The PDK used here is ASAP7 with modified .lib files: the timing, capacitance and power values were changed, while the .lef, .gds and wire RC files are unchanged. All results below are for the modified .lib, and differ from what the original PDK gives.

### config.mk
export PLATFORM = asap7
export DESIGN_NAME = rng_sched
export DESIGN_NICKNAME = d
export VERILOG_FILES = /design/src/rtl/rng_pkg.sv /design/src/rtl/lfsr8.sv /design/src/rtl/rng_sched.sv
export SDC_FILE = /design/constraint.sdc
export NUM_CORES = 1
export LEC_CHECK = 0
export ABC_AREA = 1
export BUFFER_PORTS_ARGS = -buffer_cell BUFx3_ASAP7_75t_R
export CAP_MARGIN = 20
export CORE_MARGIN = 1.5
export CORE_UTILIZATION = 43
export CORNER = WC
export CTS_CLUSTER_SIZE = 8
export DETAILED_ROUTE_END_ITERATION = 10
export HOLD_SLACK_MARGIN = 15.0
export PLACE_DENSITY = 0.65
export SLEW_MARGIN = 0
export SYNTH_ARGS = -nofsm -noshare
export SYNTH_HDL_FRONTEND = slang
export SYNTH_SLANG_ARGS = --single-unit
export WC_NLDM_LIB_FILES = /design/modified/asap7sc7p5t_AO_RVT_SS_nldm_211120.lib /design/modified/asap7sc7p5t_INVBUF_RVT_SS_nldm_220122.lib /design/modified/asap7sc7p5t_OA_RVT_SS_nldm_211120.lib /design/modified/asap7sc7p5t_SIMPLE_RVT_SS_nldm_211120.lib /design/modified/asap7sc7p5t_SEQ_RVT_SS_nldm_220123.lib
### constraint.sdc
# times in ps, capacitances in fF
create_clock -name clk -period 940 [get_ports clk]
set_input_delay 188 -clock clk [delete_from_list [all_inputs] [get_ports clk]]
set_output_delay 188 -clock clk [all_outputs]
set_load 3 [all_outputs]
### src/rtl/rng_pkg.sv
// Shared types and constants for the round-robin random-byte scheduler.
// Optional feature macro used by rng_sched: RNG_SEED_LOAD_EN.
package rng_pkg;

   localparam int unsigned RNG_W = 8;
   localparam logic [RNG_W-1:0] TAP_MASK     = 8'hB8;
   localparam logic [RNG_W-1:0] DEFAULT_SEED = 8'h0F;

   typedef enum logic [1:0] {
      FILL,
      HOLD,
      GRANT
   } state_t;

   // Fibonacci step: XOR of the tapped bits is shifted in at bit 0.
   function automatic logic [RNG_W-1:0] lfsr_next(input logic [RNG_W-1:0] v);
      return {v[RNG_W-2:0], ^(v & TAP_MASK)};
   endfunction

endpackage

### src/rtl/lfsr8.sv
// 8-bit Fibonacci LFSR register with step enable and seed load.
// A zero load value is replaced by SEED so the register never locks up.
module lfsr8
   import rng_pkg::*;
#(
   parameter logic [RNG_W-1:0] SEED = DEFAULT_SEED
) (
   input  logic             clk,
   input  logic             rst_n,
   input  logic             i_step,
   input  logic             i_load,
   input  logic [RNG_W-1:0] i_load_val,
   output logic [RNG_W-1:0] o_value
);

   logic [RNG_W-1:0] r_lfsr;

   always_ff @(posedge clk or negedge rst_n) begin
      if (!rst_n) begin
         r_lfsr <= SEED;
      end else if (i_load) begin
         r_lfsr <= (i_load_val == '0) ? SEED : i_load_val;
      end else if (i_step) begin
         r_lfsr <= lfsr_next(r_lfsr);
      end
   end

   assign o_value = r_lfsr;

endmodule

### src/rtl/rng_sched.sv
// Round-robin scheduler sharing one LFSR byte stream among NREQ requesters.
// Optional feature macro: RNG_SEED_LOAD_EN (adds seed_we/seed reload ports).
module rng_sched
   import rng_pkg::*;
#(
   parameter int unsigned      NREQ  = 4,
   parameter int unsigned      STEPS = 14,
   parameter logic [RNG_W-1:0] SEED  = DEFAULT_SEED
) (
   input  logic             clk,
   input  logic             rst_n,
   input  logic [NREQ-1:0]  req,
   output logic [NREQ-1:0]  gnt,
   output logic [RNG_W-1:0] rdata,
   output logic             busy
`ifdef RNG_SEED_LOAD_EN
   ,
   input  logic             seed_we,
   input  logic [RNG_W-1:0] seed
`endif
);

   localparam int unsigned IW   = (NREQ > 1) ? $clog2(NREQ) : 1;
   localparam logic [7:0]  LAST = 8'(STEPS - 1);

   state_t           r_state;
   logic [7:0]       r_cnt;
   logic [IW-1:0]    r_ptr;
   logic [NREQ-1:0]  r_gnt;
   logic [RNG_W-1:0] r_rdata;
   logic             r_busy;

   logic [RNG_W-1:0] w_lfsr;
   logic             w_step;
   logic             w_load;
   logic [RNG_W-1:0] w_load_val;
   logic             w_found;
   logic [IW-1:0]    w_idx;
   logic [IW-1:0]    w_win;
   logic [IW-1:0]    w_ptr_nxt;
   logic [NREQ-1:0]  w_onehot;

`ifdef RNG_SEED_LOAD_EN
   assign w_load     = seed_we;
   assign w_load_val = seed;
`else
   assign w_load     = 1'b0;
   assign w_load_val = '0;
`endif

   // The GRANT cycle already performs the first shift of the next fill.
   assign w_step = !w_load && (r_state == FILL || r_state == GRANT);

   lfsr8 #(
      .SEED(SEED)
   ) u_lfsr (
      .clk        (clk),
      .rst_n      (rst_n),
      .i_step     (w_step),
      .i_load     (w_load),
      .i_load_val (w_load_val),
      .o_value    (w_lfsr)
   );

   always_comb begin
      w_found = 1'b0;
      w_win   = '0;
      w_idx   = '0;
      for (int unsigned k = 0; k < NREQ; k++) begin
         w_idx = IW'((32'(r_ptr) + k) % NREQ);
         if (!w_found && req[w_idx]) begin
            w_found = 1'b1;
            w_win   = w_idx;
         end
      end
   end

   assign w_ptr_nxt = IW'((32'(w_win) + 1) % NREQ);
   assign w_onehot  = NREQ'(1) << w_win;

   always_ff @(posedge clk or negedge rst_n) begin
      if (!rst_n) begin
         r_state <= FILL;
         r_cnt   <= '0;
         r_ptr   <= '0;
         r_gnt   <= '0;
         r_rdata <= '0;
         r_busy  <= 1'b1;
      end else begin
         r_gnt <= '0;
         if (w_load) begin
            r_state <= FILL;
            r_cnt   <= '0;
            r_busy  <= 1'b1;
         end else begin
            case (r_state)
               FILL: begin
                  if (r_cnt == LAST) begin
                     r_state <= HOLD;
                     r_cnt   <= '0;
                     r_busy  <= 1'b0;
                  end else begin
                     r_cnt <= r_cnt + 8'd1;
                  end
               end
               HOLD: begin
                  if (w_found) begin
                     r_state <= GRANT;
                     r_gnt   <= w_onehot;
                     r_rdata <= w_lfsr;
                     r_ptr   <= w_ptr_nxt;
                     r_busy  <= 1'b1;
                  end
               end
               GRANT: begin
                  if (STEPS == 1) begin
                     r_state <= HOLD;
                     r_cnt   <= '0;
                     r_busy  <= 1'b0;
                  end else begin
                     r_state <= FILL;
                     r_cnt   <= 8'd1;
                  end
               end
               default: begin
                  r_state <= FILL;
                  r_cnt   <= '0;
                  r_busy  <= 1'b1;
               end
            endcase
         end
      end
   end

   assign gnt   = r_gnt;
   assign rdata = r_rdata;
   assign busy  = r_busy;

endmodule

### asap7_excerpts/config.mk
# Excerpt of asap7/config.mk
# The design's config.mk overrides what is set with ?=.
export DONT_USE_CELLS          = *x1p*_ASAP7* *xp*_ASAP7*
export DONT_USE_CELLS          += SDF* ICG*
export IO_PLACER_H             ?= M4
export IO_PLACER_V             ?= M5
export MIN_ROUTING_LAYER       ?= M2
export MIN_CLK_ROUTING_LAYER   ?= M4
export MAX_ROUTING_LAYER       ?= M7
### asap7_excerpts/tech.lef
# Excerpt of asap7/lef/asap7_tech_1x_201209.lef
LAYER M2
  TYPE ROUTING ;
  DIRECTION HORIZONTAL ;
  WIDTH 0.018 ;
  PITCH 0.045 0.036 ;
END M2
LAYER M3
  TYPE ROUTING ;
  DIRECTION VERTICAL ;
  PITCH 0.036 ;
  WIDTH 0.018 ;
END M3
LAYER M4
  TYPE ROUTING ;
  DIRECTION HORIZONTAL ;
  PITCH 0.048 ;
  WIDTH 0.024 ;
END M4
LAYER M5
  TYPE ROUTING ;
  DIRECTION VERTICAL ;
  PITCH 0.048 ;
  WIDTH 0.024 ;
END M5
LAYER M6
  TYPE ROUTING ;
  DIRECTION HORIZONTAL ;
  PITCH 0.064 ;
  WIDTH 0.032 ;
END M6
LAYER M7
  TYPE ROUTING ;
  DIRECTION VERTICAL ;
  PITCH 0.064 ;
  WIDTH 0.032 ;
  TYPE ROUTING ;
  DIRECTION VERTICAL ;
END M7
# Excerpt of asap7/lef/asap7sc7p5t_28_R_1x_220121a.lef
SITE asap7sc7p5t
  CLASS CORE ;
  SIZE 0.054 BY 0.270 ;
END asap7sc7p5t
### asap7_excerpts/setRC.tcl
# Excerpt of asap7/setRC.tcl
# Resistance in kohm and capacitance in fF, per um of wire. Final timing uses extracted values instead.
set_layer_rc -layer M2 -resistance 4.62311E-02 -capacitance 1.84542E-01
set_layer_rc -layer M3 -resistance 3.63251E-02 -capacitance 1.53955E-01
set_layer_rc -layer M4 -resistance 2.03083E-02 -capacitance 1.89434E-01
set_layer_rc -layer M5 -resistance 1.93005E-02 -capacitance 1.71593E-01
set_layer_rc -layer M6 -resistance 1.18619E-02 -capacitance 1.76146E-01
set_layer_rc -layer M7 -resistance 1.25311E-02 -capacitance 1.47030E-01
set_wire_rc -signal -resistance 3.23151E-02 -capacitance 1.73323E-01
set_wire_rc -clock -resistance 5.13971E-02 -capacitance 1.44549E-01
### asap7_excerpts/modified/cells.lib
/* modified .lib (not the original values) */
/* An excerpt, not the whole library; the values are the modified ones that the flow read. Cells:
   for some kinds of gate, the type with the most instances after synthesis of the first run. It
   also covers part of the worst setup path after synthesis of the first run. Some of that path's
   arcs have their delay table, with only the index points near the path's slews and loads. Where
   several tables fit an arc's edges, the slowest sets its delay; tables that set no delay on this
   path are left out. The other tables are samples, cut to their first index points. All files have
   the units and conditions of the first. Everything else is left out. */
/* /design/modified/asap7sc7p5t_AO_RVT_SS_nldm_211120.lib (modified) */
library (asap7sc7p5t_AO_RVT_SS_nldm_211120) {
  delay_model : table_lookup;
  capacitive_load_unit (1,ff);
  leakage_power_unit : "1pW";
  time_unit : "1ps";
  voltage_unit : "1V";
  nom_voltage : 0.63;
  lu_table_template (delay_template_7x7_x1) {
    variable_1 : input_net_transition;
    variable_2 : total_output_net_capacitance;
  }
  power_lut_template (power_template_7x7_x1) {
    variable_1 : input_transition_time;
    variable_2 : total_output_net_capacitance;
  }
  cell (AOI21x1_ASAP7_75t_R) {
    area : 0.11664;
    leakage_power () {
      value : 3255.79;
    }
    pin (Y) {
      direction : output;
      function : "(!A1 * !B) + (!A2 * !B)";
      internal_power () {
        related_pin : "B";
        when : "(!A1 * !A2)";
        rise_power (power_template_7x7_x1) {
          index_1 ("5, 10");
          index_2 ("0.36, 0.72");
          values ( \
            "0.208678, 0.211233", \
            "0.205082, 0.206437" \
          );
        }
      }
    }
    pin (A1) {
      direction : input;
      capacitance : 1.07063;
    }
    pin (A2) {
      direction : input;
      capacitance : 0.920766;
    }
    pin (B) {
      direction : input;
      capacitance : 1.109;
    }
  }
  cell (AOI22x1_ASAP7_75t_R) {
    area : 0.1458;
    pin (Y) {
      direction : output;
      function : "(!A1 * !B1) + (!A1 * !B2) + (!A2 * !B1) + (!A2 * !B2)";
      timing () {
        related_pin : "A1";
        timing_sense : negative_unate;
        timing_type : combinational;
        when : "(A2 * !B1 * B2)";
        cell_rise (delay_template_7x7_x1) {
          index_1 ("10, 20, 40");
          index_2 ("2.88, 5.76");
          values ( \
            "28.0645, 43.7543", \
            "30.6494, 46.3427", \
            "36.1509, 51.7625" \
          );
        }
      }
    }
    pin (A1) {
      direction : input;
      capacitance : 1.02716;
    }
    pin (A2) {
      direction : input;
      capacitance : 1.16697;
    }
    pin (B1) {
      direction : input;
      capacitance : 0.937173;
    }
    pin (B2) {
      direction : input;
      capacitance : 1.07988;
    }
  }
}
/* /design/modified/asap7sc7p5t_INVBUF_RVT_SS_nldm_220122.lib (modified) */
library (asap7sc7p5t_INVBUF_RVT_SS_nldm_211120) {
  lu_table_template (delay_template_7x7_x1) {
    variable_1 : input_net_transition;
    variable_2 : total_output_net_capacitance;
  }
  power_lut_template (power_template_7x7_x1) {
    variable_1 : input_transition_time;
    variable_2 : total_output_net_capacitance;
  }
  cell (BUFx2_ASAP7_75t_R) {
    area : 0.0729;
    leakage_power () {
      value : 3620.93;
    }
    pin (Y) {
      direction : output;
      function : "A";
      timing () {
        related_pin : "A";
        timing_sense : positive_unate;
        timing_type : combinational;
        cell_rise (delay_template_7x7_x1) {
          index_1 ("5, 10, 20");
          index_2 ("1.44, 2.88");
          values ( \
            "27.0919, 32.9723", \
            "29.1977, 35.1044", \
            "33.1857, 39.0391" \
          );
        }
      }
    }
    pin (A) {
      direction : input;
      capacitance : 0.63819;
    }
  }
  cell (INVx1_ASAP7_75t_R) {
    area : 0.04374;
    leakage_power () {
      value : 1315.31;
    }
    pin (Y) {
      direction : output;
      function : "!A";
      timing () {
        related_pin : "A";
        timing_sense : negative_unate;
        timing_type : combinational;
        cell_rise (delay_template_7x7_x1) {
          index_1 ("5, 10");
          index_2 ("1.44, 2.88, 5.76");
          values ( \
            "17.6942, 28.8932, 51.2004", \
            "19.8744, 31.0862, 53.3617" \
          );
        }
      }
      internal_power () {
        related_pin : "A";
        rise_power (power_template_7x7_x1) {
          index_1 ("5, 10");
          index_2 ("0.72, 1.44, 2.88");
          values ( \
            "0.0997135, 0.101253, 0.102347", \
            "0.0968631, 0.0990572, 0.100347" \
          );
        }
      }
    }
    pin (A) {
      direction : input;
      capacitance : 0.613492;
    }
  }
}
/* /design/modified/asap7sc7p5t_OA_RVT_SS_nldm_211120.lib (modified) */
library (asap7sc7p5t_OA_RVT_SS_nldm_211120) {
  lu_table_template (delay_template_7x7_x1) {
    variable_1 : input_net_transition;
    variable_2 : total_output_net_capacitance;
  }
  cell (OAI21x1_ASAP7_75t_R) {
    area : 0.11664;
    leakage_power () {
      value : 4677.56;
    }
    pin (Y) {
      direction : output;
      function : "(!A1 * !A2) + (!B)";
      timing () {
        related_pin : "A2";
        timing_sense : negative_unate;
        timing_type : combinational;
        cell_rise (delay_template_7x7_x1) {
          index_1 ("20, 40, 80, 160");
          index_2 ("1.44, 2.88, 5.76");
          values ( \
            "30.8611, 42.8623, 66.9233", \
            "37.0325, 49.6128, 73.5482", \
            "46.0457, 60.9603, 86.8988", \
            "57.9603, 76.8937, 108.29" \
          );
        }
      }
    }
    pin (A1) {
      direction : input;
      capacitance : 0.966546;
    }
    pin (A2) {
      direction : input;
      capacitance : 0.821905;
    }
    pin (B) {
      direction : input;
      capacitance : 1.09751;
    }
  }
}
/* /design/modified/asap7sc7p5t_SIMPLE_RVT_SS_nldm_211120.lib (modified) */
library (asap7sc7p5t_SIMPLE_RVT_SS_nldm_211120) {
  lu_table_template (delay_template_7x7_x1) {
    variable_1 : input_net_transition;
    variable_2 : total_output_net_capacitance;
  }
  cell (AND2x2_ASAP7_75t_R) {
    area : 0.08748;
    leakage_power () {
      value : 2732.74;
    }
    pin (Y) {
      direction : output;
      function : "(A * B)";
    }
    pin (A) {
      direction : input;
      capacitance : 0.581745;
    }
    pin (B) {
      direction : input;
      capacitance : 0.637504;
    }
  }
  cell (AND3x1_ASAP7_75t_R) {
    area : 0.08748;
    pin (Y) {
      direction : output;
      function : "(A * B * C)";
      timing () {
        related_pin : "A";
        timing_sense : positive_unate;
        timing_type : combinational;
        cell_rise (delay_template_7x7_x1) {
          index_1 ("40, 80, 160");
          index_2 ("0.72, 1.44, 2.88");
          values ( \
            "44.3574, 50.5012, 61.2401", \
            "53.8168, 60.1288, 71.1754", \
            "67.4168, 73.8925, 85.1553" \
          );
        }
      }
    }
    pin (A) {
      direction : input;
      capacitance : 0.713268;
    }
    pin (B) {
      direction : input;
      capacitance : 0.664473;
    }
    pin (C) {
      direction : input;
      capacitance : 0.663446;
    }
  }
  cell (NAND2x1_ASAP7_75t_R) {
    area : 0.08748;
    leakage_power () {
      value : 2457.96;
    }
    pin (Y) {
      direction : output;
      function : "(!A) + (!B)";
      timing () {
        related_pin : "B";
        timing_sense : negative_unate;
        timing_type : combinational;
        cell_fall (delay_template_7x7_x1) {
          index_1 ("20, 40, 80");
          index_2 ("0.72, 1.44");
          values ( \
            "16.3828, 20.7854", \
            "21.1466, 27.1925", \
            "27.0692, 35.3627" \
          );
        }
      }
    }
    pin (A) {
      direction : input;
      capacitance : 1.09138;
    }
    pin (B) {
      direction : input;
      capacitance : 1.09084;
    }
  }
  cell (NOR2x1_ASAP7_75t_R) {
    area : 0.08748;
    leakage_power () {
      value : 1568.93;
    }
    pin (Y) {
      direction : output;
      function : "(!A * !B)";
    }
    pin (A) {
      direction : input;
      capacitance : 0.921401;
    }
    pin (B) {
      direction : input;
      capacitance : 0.936541;
    }
  }
  cell (NOR2x2_ASAP7_75t_R) {
    area : 0.1458;
    pin (Y) {
      direction : output;
      function : "(!A * !B)";
      timing () {
        related_pin : "B";
        timing_sense : negative_unate;
        timing_type : combinational;
        cell_rise (delay_template_7x7_x1) {
          index_1 ("10, 20, 40");
          index_2 ("1.44, 2.88, 5.76");
          values ( \
            "19.0076, 25.647, 38.5379", \
            "23.0158, 29.6428, 42.5295", \
            "28.6249, 37.366, 51.26" \
          );
        }
      }
    }
    pin (A) {
      direction : input;
      capacitance : 1.77393;
    }
    pin (B) {
      direction : input;
      capacitance : 1.88868;
    }
  }
  cell (OR2x2_ASAP7_75t_R) {
    area : 0.08748;
    leakage_power () {
      value : 2718.55;
    }
    pin (Y) {
      direction : output;
      function : "(A) + (B)";
      timing () {
        related_pin : "A";
        timing_sense : positive_unate;
        timing_type : combinational;
        cell_rise (delay_template_7x7_x1) {
          index_1 ("5, 10");
          index_2 ("1.44, 2.88");
          values ( \
            "28.8901, 34.7666", \
            "30.9756, 36.8466" \
          );
        }
      }
    }
    pin (A) {
      direction : input;
      capacitance : 0.605484;
    }
    pin (B) {
      direction : input;
      capacitance : 0.623131;
    }
  }
  cell (TIEHIx1_ASAP7_75t_R) {
    area : 0.04374;
    leakage_power () {
      value : 1.32037;
    }
    pin (H) {
      direction : output;
      function : "1";
    }
  }
  cell (XOR2x2_ASAP7_75t_R) {
    area : 0.16038;
    leakage_power () {
      value : 6648.89;
    }
    pin (Y) {
      direction : output;
      function : "(A * !B) + (!A * B)";
      timing () {
        related_pin : "A";
        timing_sense : positive_unate;
        timing_type : combinational;
        when : "!B";
        cell_rise (delay_template_7x7_x1) {
          index_1 ("5, 10");
          index_2 ("1.44, 2.88");
          values ( \
            "28.185, 33.3946", \
            "29.4278, 34.6263" \
          );
        }
      }
    }
    pin (A) {
      direction : input;
      capacitance : 0.821837;
    }
    pin (B) {
      direction : input;
      capacitance : 0.874121;
    }
  }
}
/* /design/modified/asap7sc7p5t_SEQ_RVT_SS_nldm_220123.lib (modified) */
library (asap7sc7p5t_SEQ_RVT_SS_nldm_220123) {
  lu_table_template (delay_template_7x7) {
    variable_1 : input_net_transition;
    variable_2 : total_output_net_capacitance;
  }
  power_lut_template (passive_power_template_7x1) {
    variable_1 : input_transition_time;
  }
  cell (DFFASRHQNx1_ASAP7_75t_R) {
    area : 0.37908;
    leakage_power () {
      value : 4645.09;
    }
    pin (QN) {
      direction : output;
      function : "IQN";
      timing () {
        related_pin : "CLK";
        timing_sense : non_unate;
        timing_type : rising_edge;
        cell_rise (delay_template_7x7) {
          index_1 ("5, 10");
          index_2 ("0.72, 1.44");
          values ( \
            "60.3289, 66.8335", \
            "61.8025, 68.3189" \
          );
        }
      }
    }
    pin (CLK) {
      direction : input;
      capacitance : 0.585876;
      internal_power () {
        when : "(!D * !RESETN * !SETN * !QN)";
        rise_power (passive_power_template_7x1) {
          index_1 ("5, 10, 20");
          values ( \
            "0.333261, 0.330793, 0.326883" \
          );
        }
      }
    }
    pin (D) {
      direction : input;
      capacitance : 0.712545;
    }
    pin (RESETN) {
      direction : input;
      capacitance : 0.950434;
    }
    pin (SETN) {
      direction : input;
      capacitance : 1.38565;
    }
    ff (IQN,IQNN) {
      clear : "!SETN";
      clocked_on : "CLK";
      next_state : "!D";
      preset : "!RESETN";
    }
  }
}
# results with the modified .lib
---- Word level (Yosys, flattened, before mapping) ----
Cells that the tools add are included.
word-level totals
  flip-flop bits (word level) ............. 33
  input port bits ......................... 6
  output and inout bits ................... 13
  word-level logic and storage cells ...... 61
cells by class
  $add $sub $neg .......................... 5
  $lt $le $gt $ge ......................... 4
  equal/unequal tests ..................... 5
  shift operators ......................... 1
  mux-type cells .......................... 26
  bitwise operators ....................... 1
  reduce and logical (&&, ||, !) cells .... 12
operators with widths
  operator                                             count
  one-hot mux 8 bit (3 select lines)                   1
  < comparator 2 x 3 -> 1 bit (second input constant)  4
  2-to-1 mux 2 bit                                     6
  2-to-1 mux 1 bit                                     10
  adder 8 x 1 -> 8 bit (second input constant)         1
  binary-select mux 1 bit (select 2 bit)               4
  == test 8 x 4 -> 1 bit (second input constant)       1
  2-to-1 mux 4 bit                                     2
  2-to-1 mux 8 bit                                     1
  XOR reduction 8 bit                                  1
  adder 2 x 1 -> 2 bit (second input constant)         2
  adder 2 bit (second input constant)                  2
  one-hot mux 2 bit (2 select lines)                   1
  AND reduction 2 bit                                  2
  left shift 1 x 2 -> 4 bit (first input constant)     1
  logical AND 1 bit                                    3
  logical NOT 1 bit                                    3
  one-hot mux 1 bit (3 select lines)                   1
  AND reduction 3 bit                                  1
  == test 2 x 1 -> 1 bit (second input constant)       1
  == test 2 bit (second input constant)                1
  logical NOT 2 bit                                    1
  != test 2 x 1 -> 1 bit (second input constant)       1
  != test 2 bit (second input constant)                1
  other kinds (2)                                      2

---- Logic depth before layout (Yosys ltp) ----
Gate-level depths: netlist of the first run.
  depth after elaboration ................. 15
  depth in mapped cells ................... 11
  gate-level depth less buffers ........... 11

---- Hierarchy ----
Synthesis of the first run repeated with hierarchy kept, for this count alone.
second synthesis, totals
  cells, all modules ...................... 236
  area, all modules ....................... 30.968 sq um
modules (own cells, without submodules)
  module     instances  cells each  area each (sq um)  sequential area each (sq um)
  rng_sched  1          168         22.351             9.477
  lfsr8      1          68          8.617              3.033

---- Least setup slack after synthesis of the first run ----
Ideal clock, no wire load.
  path kind ............................... input to register
  from .................................... in req[2]
  to ...................................... reg r_gnt[1] (netlist: gnt[1])
  library setup time ...................... 30.2 ps
  arrival ................................. 490.2 ps
  data required time ...................... 909.8 ps
  path slack .............................. 419.5 ps
  stages on the path ...................... 8
  buffers on the path ..................... 0
  cell sequence ........................... INVx1 NAND2x1 AOI22x1 OAI21x1 OAI21x1 AND3x1 INVx1 NOR2x2
on the way
  longest elaborated chain between the ends .. 15
  elaborated cells between the ends (all ways) .. 25
  classes of those cells .................. shift (1); mux (18); reduce/logical (6)
RTL lines
  element                                 line              RTL
  start: declaration                      rng_sched.sv:12   input logic [NREQ-1:0] req,
  binary-select mux 1 bit (select 2 bit)  rng_sched.sv:71   if (!w_found && req[w_idx]) begin
  2-to-1 mux 1 bit (implied by the code)  rng_sched.sv:71
  2-to-1 mux 1 bit                        rng_sched.sv:71
  logical NOT 1 bit                       rng_sched.sv:71
  logical AND 1 bit                       rng_sched.sv:71
  2-to-1 mux 1 bit                        rng_sched.sv:71
  logical NOT 1 bit                       rng_sched.sv:71
  logical AND 1 bit                       rng_sched.sv:71
  2-to-1 mux 1 bit                        rng_sched.sv:71
  logical NOT 1 bit                       rng_sched.sv:71
  logical AND 1 bit                       rng_sched.sv:71
  2-to-1 mux 2 bit                        rng_sched.sv:71
  left shift 1 x 2 -> 4 bit               rng_sched.sv:79   assign w_onehot = NREQ'(1) << w_win;
  2-to-1 mux 4 bit (*)                    rng_sched.sv:107  if (w_found) begin
  2-to-1 mux 4 bit (*)                    rng_sched.sv:96   case (r_state)
  end signal: assignment                  rng_sched.sv:109  r_gnt <= w_onehot;
  end: declaration                        rng_sched.sv:29   logic [NREQ-1:0] r_gnt;
Mark *: on every way between the ends. The rest lies on a longest branch, timed or not. The select of a mux whose other input is x is not followed.
A chain may end at the register's enable or synchronous reset.

---- Worst setup path after layout of the first run ----
  from .................................... reg r_state[0]
  to ...................................... reg r_ptr[1]
on the way
  longest elaborated chain between the ends .. 2
RTL lines
  element                        line              RTL
  start: declaration             rng_sched.sv:26   state_t r_state;
  start signal: assignment       rng_sched.sv:83   r_state <= FILL;
  start signal: assignment       rng_sched.sv:92   r_state <= FILL;
  start signal: assignment       rng_sched.sv:99   r_state <= HOLD;
  == test 2 x 1 -> 1 bit         rng_sched.sv:96
  AND reduction 2 bit (no line)  --
  end signal: assignment         rng_sched.sv:111  r_ptr <= w_ptr_nxt;
  end: declaration               rng_sched.sv:28   logic [IW-1:0] r_ptr;
Every way passes these cells.

---- Use of the excerpt's cells after synthesis of the first run ----
instances and area
  cell type         count  area (sq um)
  INVx1             41     1.793
  DFFASRHQNx1       33     12.510
  AOI21x1           25     2.916
  NAND2x1           15     1.312
  AND2x2            14     1.225
  NOR2x1            14     1.225
  AND3x1            9      0.787
  XOR2x2            7      1.123
  AOI22x1           3      0.437
  NOR2x2            3      0.437
  OAI21x1           3      0.350
  OR2x2             2      0.175
  BUFx2             2      0.146
  TIEHIx1           1      0.044
  other types (15)  38     3.820
  total             210    28.300

---- Worst setup path after synthesis of the first run, arc by arc ----
Ideal clock, no wire load.
start of the path
  path kind ............................... input to register
  input arrival ........................... 188.0 ps
arcs
  cell type  arc    edges       slew at the input (ps)  fanout  load (fF)  cell delay (ps)
  INVx1      A->Y   fall->rise  0.0                     2       3.35       30.3
  NAND2x1    B->Y   rise->fall  61.7                    1       1.01       27.3
  AOI22x1    A1->Y  fall->rise  31.0                    4       3.85       38.9
  OAI21x1    B->Y   rise->fall  61.0                    2       2.71       49.2
  OAI21x1    A2->Y  fall->rise  56.4                    3       2.55       51.2
  AND3x1     A->Y   rise->rise  70.8                    2       1.20       55.8
  INVx1      A->Y   rise->fall  29.6                    1       1.89       27.4
  NOR2x2     B->Y   fall->rise  30.8                    1       0.71       22.1
end of the path
  arrival ................................. 490.2 ps
  data required time ...................... 909.8 ps
  path slack .............................. 419.5 ps

# results with the modified .lib
==> flow_summary.yaml, run 1 <==
drt:
  firstDrtPassIters: 3
  drtAntennaViolNets: 0
  vias_per_cell: 5.42
  drc: 0
  wl_per_cell_um: 1.31
  vias: 1740
  drtIter0Drc: 38
  routed_wirelength_um: 421
power_and_ir_drop:
  peakVddDrop_v: 0.00135
  clkPwrFrac_pct: 9.3
  switching_power_uw: 84.5
  p_int_uw: 135
  switching_share_pct: 38.5
  combPwrFrac_pct: 49.4
  p_leak_uw: 0.477
  power.density_nw_per_um2: 6680
  p_seq_share_pct: 41.3
yosys:
  yosysWarnings: 1
  synth_area_um2: 28.3
  ys_seq_area_share_pct: 44.2
  yosysUniqueCellTypes: 29
  async_flop_share_pct: 100
  postSynthAreaPerCell_um2: 0.135
  syn_inst: 210
  synth_seq_cells: 33
  synthFlopType: "DFFASRHQNx1"
sta:
  setup_viol: 0
  maxSlewViolCount: 0
  period_minus_slack_ps: 619
  worst_slew_pin_slew_ps: 239
  timing.fmax_ghz: 1.61
  rsz0062_at_grt: "no"
  hold_viol: 0
  max_slew_margin_pct: 25.3
  setup-tns-final_ps: 0
  period_share_pct: 65.9
  clock_skew_ps: 10.8
floorplanning:
  die_w_um: 11.1
  die_y_um: 11.1
  rows: 29
  core_um2: 63.4
  start_util_pct: 44.6
  pin_count: 19
  die-area_um2: 123
clock_tree:
  htreeDepth: 2
  post_cts_resized: 0
  cts.reportedPaths.clkPinSlew_ps: 65
  clk_latency_ps: 94
  postCtsSetupRepairBufs: 0
  cts_hold_buf: 0
  cts.sinks: 33
  cts_root_buf: "BUFx2"
  cts_buffers: 5
  cts_tree: "done"
  clk_path_buf_depth: 2
run_status:
  status: "complete, no violations"
setup_path:
  path_cells: "NOR2x1 -> INVx1 -> AO21x1 -> AOI21x1 -> INVx2 -> AOI21x1 -> AOI21x1"
  path_buf_inv: 2
  rr_worst_depth: 7
  critical_path_class: "reg2reg"
  critPathArrivalTime_ps: 690
  r2r-end: "r_ptr[1]"
  endpoint_kind: "flop"
  slowest_delay_ps: 156
  critPathMaxFanout: 20
  slowest_stage: "DFFASRHQNx1"
  rrSetupSlack_ps: 321
  crit_path_start_kind: "flop"
  crit_path_frequent_cell: "AOI21x1"
  cp.required_ps: 1011
  cp_top_family: "compound AO/OA/AOI/OAI gates"
  r2r_start: "r_state[0]"
global_route:
  grtUsageTotal_pct: 4.60
  grt_overflow: 0
  grt_max_degree: 34
  grt_pass1_vias: 1671
  grt_pass1_wl_um: 741
finish:
  synthToLayoutAreaGrowth_pct: 16.1
  diodes: 0
  drive_gt1_share_pct: 24.0
  final_core_util_pct: 51.8
  final_net_count: 268
  final_cell_count_no_fill: 321
  num-fill-cells: 382
placed_design:
  port_buffers: 18
  dpl.hpwl_um: 324
  place_inst: 313
  gp_congestion: 0.512
hold_path:
  worstHoldPathType: "reg2reg"
  worstHoldStart: "busy"
  holdPathStages: 1
  worstHoldEndpoint: "busy"
flow_run:
  maxCapViolCount: 0
## registers in the layout (all words and copies together) (netlist names)
signal,count
r_cnt,8
rdata,8
u_lfsr.o_value,8
gnt,4
r_ptr,2
r_state,2
busy,1
## cells by family (layout without fill, tap and decap cells)
| logic type | count (synthesis) | count (layout) | synth area share, % |
|---|---|---|---|
| and+or+nand+nor | 63 | 63 | 21.0 |
| xor gates and xnor gates | 8 | 8 | 4.53 |
| DFF | 33 | 33 | 44.2 |
| AOI/OAI and AO/OA | 53 | 53 | 20.1 |
| other | 1 | 33 | 0.155 |
| buffers and inverters | 52 | 73 | 9.99 |
## placed cells by master (no fill, tap or decap), types with 2 or more instances in the layout
cell | synthesis | layout
BUFx2 | 2 | 5
AOI22x1 | 3 | 3
AO21x1 | 20 | 20
AND2x2 | 14 | 14
NOR2x1 | 14 | 14
TIEHIx1 | 1 | 33
BUFx3 | 1 | 18
INVx3 | 1 | 2
NOR2x2 | 3 | 3
AND3x1 | 9 | 9
INVx2 | 5 | 7
OR2x2 | 2 | 2
OAI21x1 | 3 | 3
DFFASRHQNx1 | 33 | 33
INVx1 | 41 | 41
AOI21x1 | 25 | 25
XOR2x2 | 7 | 7
NAND2x1 | 15 | 15
## worst reg2reg max path: stages (launching register included)
cell and delay (ps):
DFFASRHQNx1 156, NOR2x1 113, INVx1 75, AO21x1 131, AOI21x1 59, INVx2 26
AOI21x1 20, AOI21x1 18
## power groups by stage
stage / clock, uW / combinational, uW / sequential [uW]
floorplan: 0 / 100 / 88.4
global route: 22.0 / 115 / 91.9
detailed placement: 0 / 109 / 92.3
finish: 20.4 / 108 / 90.7
CTS: 20.9 / 110 / 90.8
global placement: 0 / 109 / 92.5
## per-layer routing
metal	global-route usage [%]	wire length (um)	up-vias
M3	8.72	205	47
M4	1.43	20	14
M5	2.05	16	0
M2	10.3	179	960
M6	0	0	0
M7	0	0	-
M1	-	-	719
## how the worst max path moves through the flow
stage / start / to / slack (ps) / depth (start not counted)
CTS: r_state[0] / r_ptr[1] / 319 / 7
global placement: req[2] / r_ptr[1] / 310 / 10
finish: r_state[0] / r_ptr[1] / 321 / 7
detailed placement: req[2] / r_ptr[1] / 301 / 10
global route: r_state[0] / r_ptr[1] / 287 / 7
floorplan: req[2] / gnt[1] / 420 / 8
## cell type report
type | instances | area [um^2] | share of cell area [%]
Multi-Input combinational cell | 124 | 12.9 | 39.3
Sequential cell | 33 | 12.5 | 38.1
Inverter | 47 | 2.16 | 6.57
Tap cell | 58 | 1.69 | 5.15
Timing Repair Buffer | 18 | 1.57 | 4.79
Tie cell | 33 | 1.44 | 4.39
Clock buffer | 5 | 0.365 | 1.11
Clock inverter | 3 | 0.190 | 0.577
## stage by stage
stage / hold WS [ps] / cell area (um^2) / total power, uW / worst slack, ps
final: 65.3 / 32.8 / 220 / 321
after global routing: 66.8 / 32.8 / 228 / 287
after CTS: 65.3 / 32.8 / 221 / 319
after detailed placement: 67.3 / 32.3 / 202 / 301
after global placement: 67.8 / 32.3 / 201 / 310
after floorplan: 64.8 / 29.7 / 188 / 420
## Yosys cell counts (3+ instances only)
master / instances / area [um^2]
INVx1: 41 / 1.79
DFFASRHQNx1: 33 / 12.5
AOI21x1: 25 / 2.92
AO21x1: 20 / 1.75
NAND2x1: 15 / 1.31
AND2x2: 14 / 1.22
NOR2x1: 14 / 1.22
AND3x1: 9 / 0.787
XOR2x2: 7 / 1.12
INVx2: 5 / 0.292
AOI22x1: 3 / 0.437
NOR2x2: 3 / 0.437
OAI21x1: 3 / 0.350
Note: power is estimated with default switching activity, not from simulation.
==> inputs of run 2 (changes only) <==
--- a/config.mk
+++ b/config.mk
@@ -14,7 +14,7 @@
 export CTS_CLUSTER_SIZE = 8
 export DETAILED_ROUTE_END_ITERATION = 10
 export HOLD_SLACK_MARGIN = 15.0
-export PLACE_DENSITY = 0.65
+export PLACE_DENSITY = 0.67
 export SLEW_MARGIN = 0
 export SYNTH_ARGS = -nofsm -noshare
 export SYNTH_HDL_FRONTEND = slang
==> constraint.sdc (replaced) <==
# times in ps, capacitances in fF
create_clock -name clk -period 544 [get_ports clk]
set_input_delay 108.8 -clock clk [delete_from_list [all_inputs] [get_ports clk]]
set_output_delay 108.8 -clock clk [all_outputs]
set_load 3 [all_outputs]
# results with the modified .lib
==> flow_summary.yaml, run 2 (same netlist as run 1, synthesis figures left out) <==
run_status:
  status: "complete, no violations"
power_and_ir_drop:
  power.density_nw_per_um2: 11500
  peakVddDrop_v: 0.00267
  p_leak_uw: 0.493
sta:
  worst_slew_pin_slew_ps: 231
  max_slew_margin_pct: 27.8
  period_share_pct: 95.3
  clock_skew_ps: 13.3
  hold_viol: 0
  setup-tns-final_ps: 0
  setup_viol: 0
  period_minus_slack_ps: 519
  rsz0062_at_grt: "no"
  maxSlewViolCount: 0
  timing.fmax_ghz: 1.93
setup_path:
  cp.depth: 8
  critical_path_class: "reg2reg"
  cp.required_ps: 617
  crit_path_frequent_cell: "OAI21x1"
  r2r-end: "gnt[1]"
  r2r_start: "r_ptr[0]"
  crit_path_end: "gnt[1]"
  cp-startpoint: "r_ptr[0]"
  path_buf_inv: 2
  critPathArrivalTime_ps: 592
  slowest_stage: "DFFASRHQNx1"
  cp_top_family: "compound AO/OA/AOI/OAI gates"
  crit_path_start_kind: "flop"
  critPathMaxFanout: 8
  rrSetupSlack_ps: 25
  endpoint_kind: "flop"
  path_cells: "BUFx2 -> OR2x2 -> AOI22x1 -> OAI21x1 -> OAI21x1 -> AND3x1 -> INVx1 -> NOR2x2"
  slowest_delay_ps: 121
  rr_worst_depth: 8
floorplanning:
  die-area_um2: 123
  die_w_um: 11.1
  rows: 29
  core_um2: 63.4
  start_util_pct: 44.6
  die_y_um: 11.1
  pin_count: 19
drt:
  drc: 0
  drtIter0Drc: 62
  wl_per_cell_um: 1.31
  routed_wirelength_um: 428
  firstDrtPassIters: 2
  vias_per_cell: 5.46
  drtAntennaViolNets: 0
  vias: 1781
flow_run:
  maxCapViolCount: 0
placed_design:
  place_area_um2: 32.7
  port_buffers: 18
  gp_congestion: 0.487
  dpl.hpwl_um: 329
global_route:
  grt_pass1_wl_um: 725
  grt_overflow: 0
  grt_max_degree: 34
  grt_pass1_vias: 1679
  grtUsageTotal_pct: 4.51
clock_tree:
  cts_hold_buf: 0
  post_cts_resized: 0
  clk_path_buf_depth: 2
  clk_latency_ps: 97
  postCtsSetupRepairBufs: 0
  cts.reportedPaths.clkPinSlew_ps: 67
  htreeDepth: 2
  cts_buffers: 5
  cts_root_buf: "BUFx2"
  cts.sinks: 33
  cts_tree: "done"
finish:
  diodes: 0
  final_cell_mix: "INVx1, DFFASRHQNx1, TIEHIx1"
  final_net_count: 273
  num-fill-cells: 359
  final_common_cell: "INVx1"
  drive_gt1_share_pct: 25.0
  final_cell_area_um2: 33.2
  synthToLayoutAreaGrowth_pct: 17.4
hold_path:
  worstHoldPathType: "in2async"
==> run 2: cell types whose count changed in the layout (fill, tap and decap cells not counted), sizes merged <==
| cell | change |
|---|---|
| BUF | +5 |
==> run 2: area by class of cell <==
class	instances	area [um^2]	area share [%]
Clock buffer	5	0.365	1.10
Clock inverter	3	0.190	0.570
Inverter	47	2.16	6.49
Multi-Input combinational cell	124	12.9	38.9
Sequential cell	33	12.5	37.6
Tap cell	58	1.69	5.09
Tie cell	33	1.44	4.34
Timing Repair Buffer	23	1.95	5.88
==> run 2: power breakdown <==
group	total (uW)	internal (uW)	leakage, uW	switching, uW
Combinational	193	91.0	0.394	102
Sequential	153	131	0.0852	21.8
Clock	36.0	12.3	0.0137	23.7
==> run 2: how the worst min path moves through the flow <==
stage / start / to / slack, ps / cells after the start
2_1_floorplan: busy / busy / 65 / 1
3_3_place_gp: busy / busy / 69 / 1
3_5_place_dp: busy / busy / 69 / 1
4_1_cts: rst_n / rdata[6] / 56 / 1
5_1_grt: rst_n / rdata[7] / 57 / 1
6_report: rst_n / rdata[6] / 54 / 1
==> run 2: worst register-to-register path, stage by stage, from the launching register on <==
cell and delay (ps):
DFFASRHQNx1 121, BUFx2 73, OR2x2 49, AOI22x1 38
OAI21x1 53, OAI21x1 54, AND3x1 58, INVx1 29
NOR2x2 23
==> run 2: metal layers <==
layer / GRT usage, % / vias to the layer above / wire length, um
M1: - / 729 / -
M4: 1.53 / 15 / 25
M2: 9.95 / 978 / 183
M3: 8.74 / 59 / 204
M7: 0 / - / 0
M5: 1.81 / 0 / 13
M6: 0 / 0 / 0
==> run 2: metrics by stage <==
step           utilization (%)  power [uW]  worst slack (ps)  hold WS, ps  instances
2_1_floorplan                -         325              81.2         64.8        242
3_3_place_gp              51.5         349              40.8         69.3        318
3_5_place_dp              51.5         350              31.8         69.0        318
4_1_cts                   52.4         385              25.4         56.3        326
5_1_grt                   52.4         397              5.58         57.4        326
6_report                  52.4         382              25.4         53.8        326
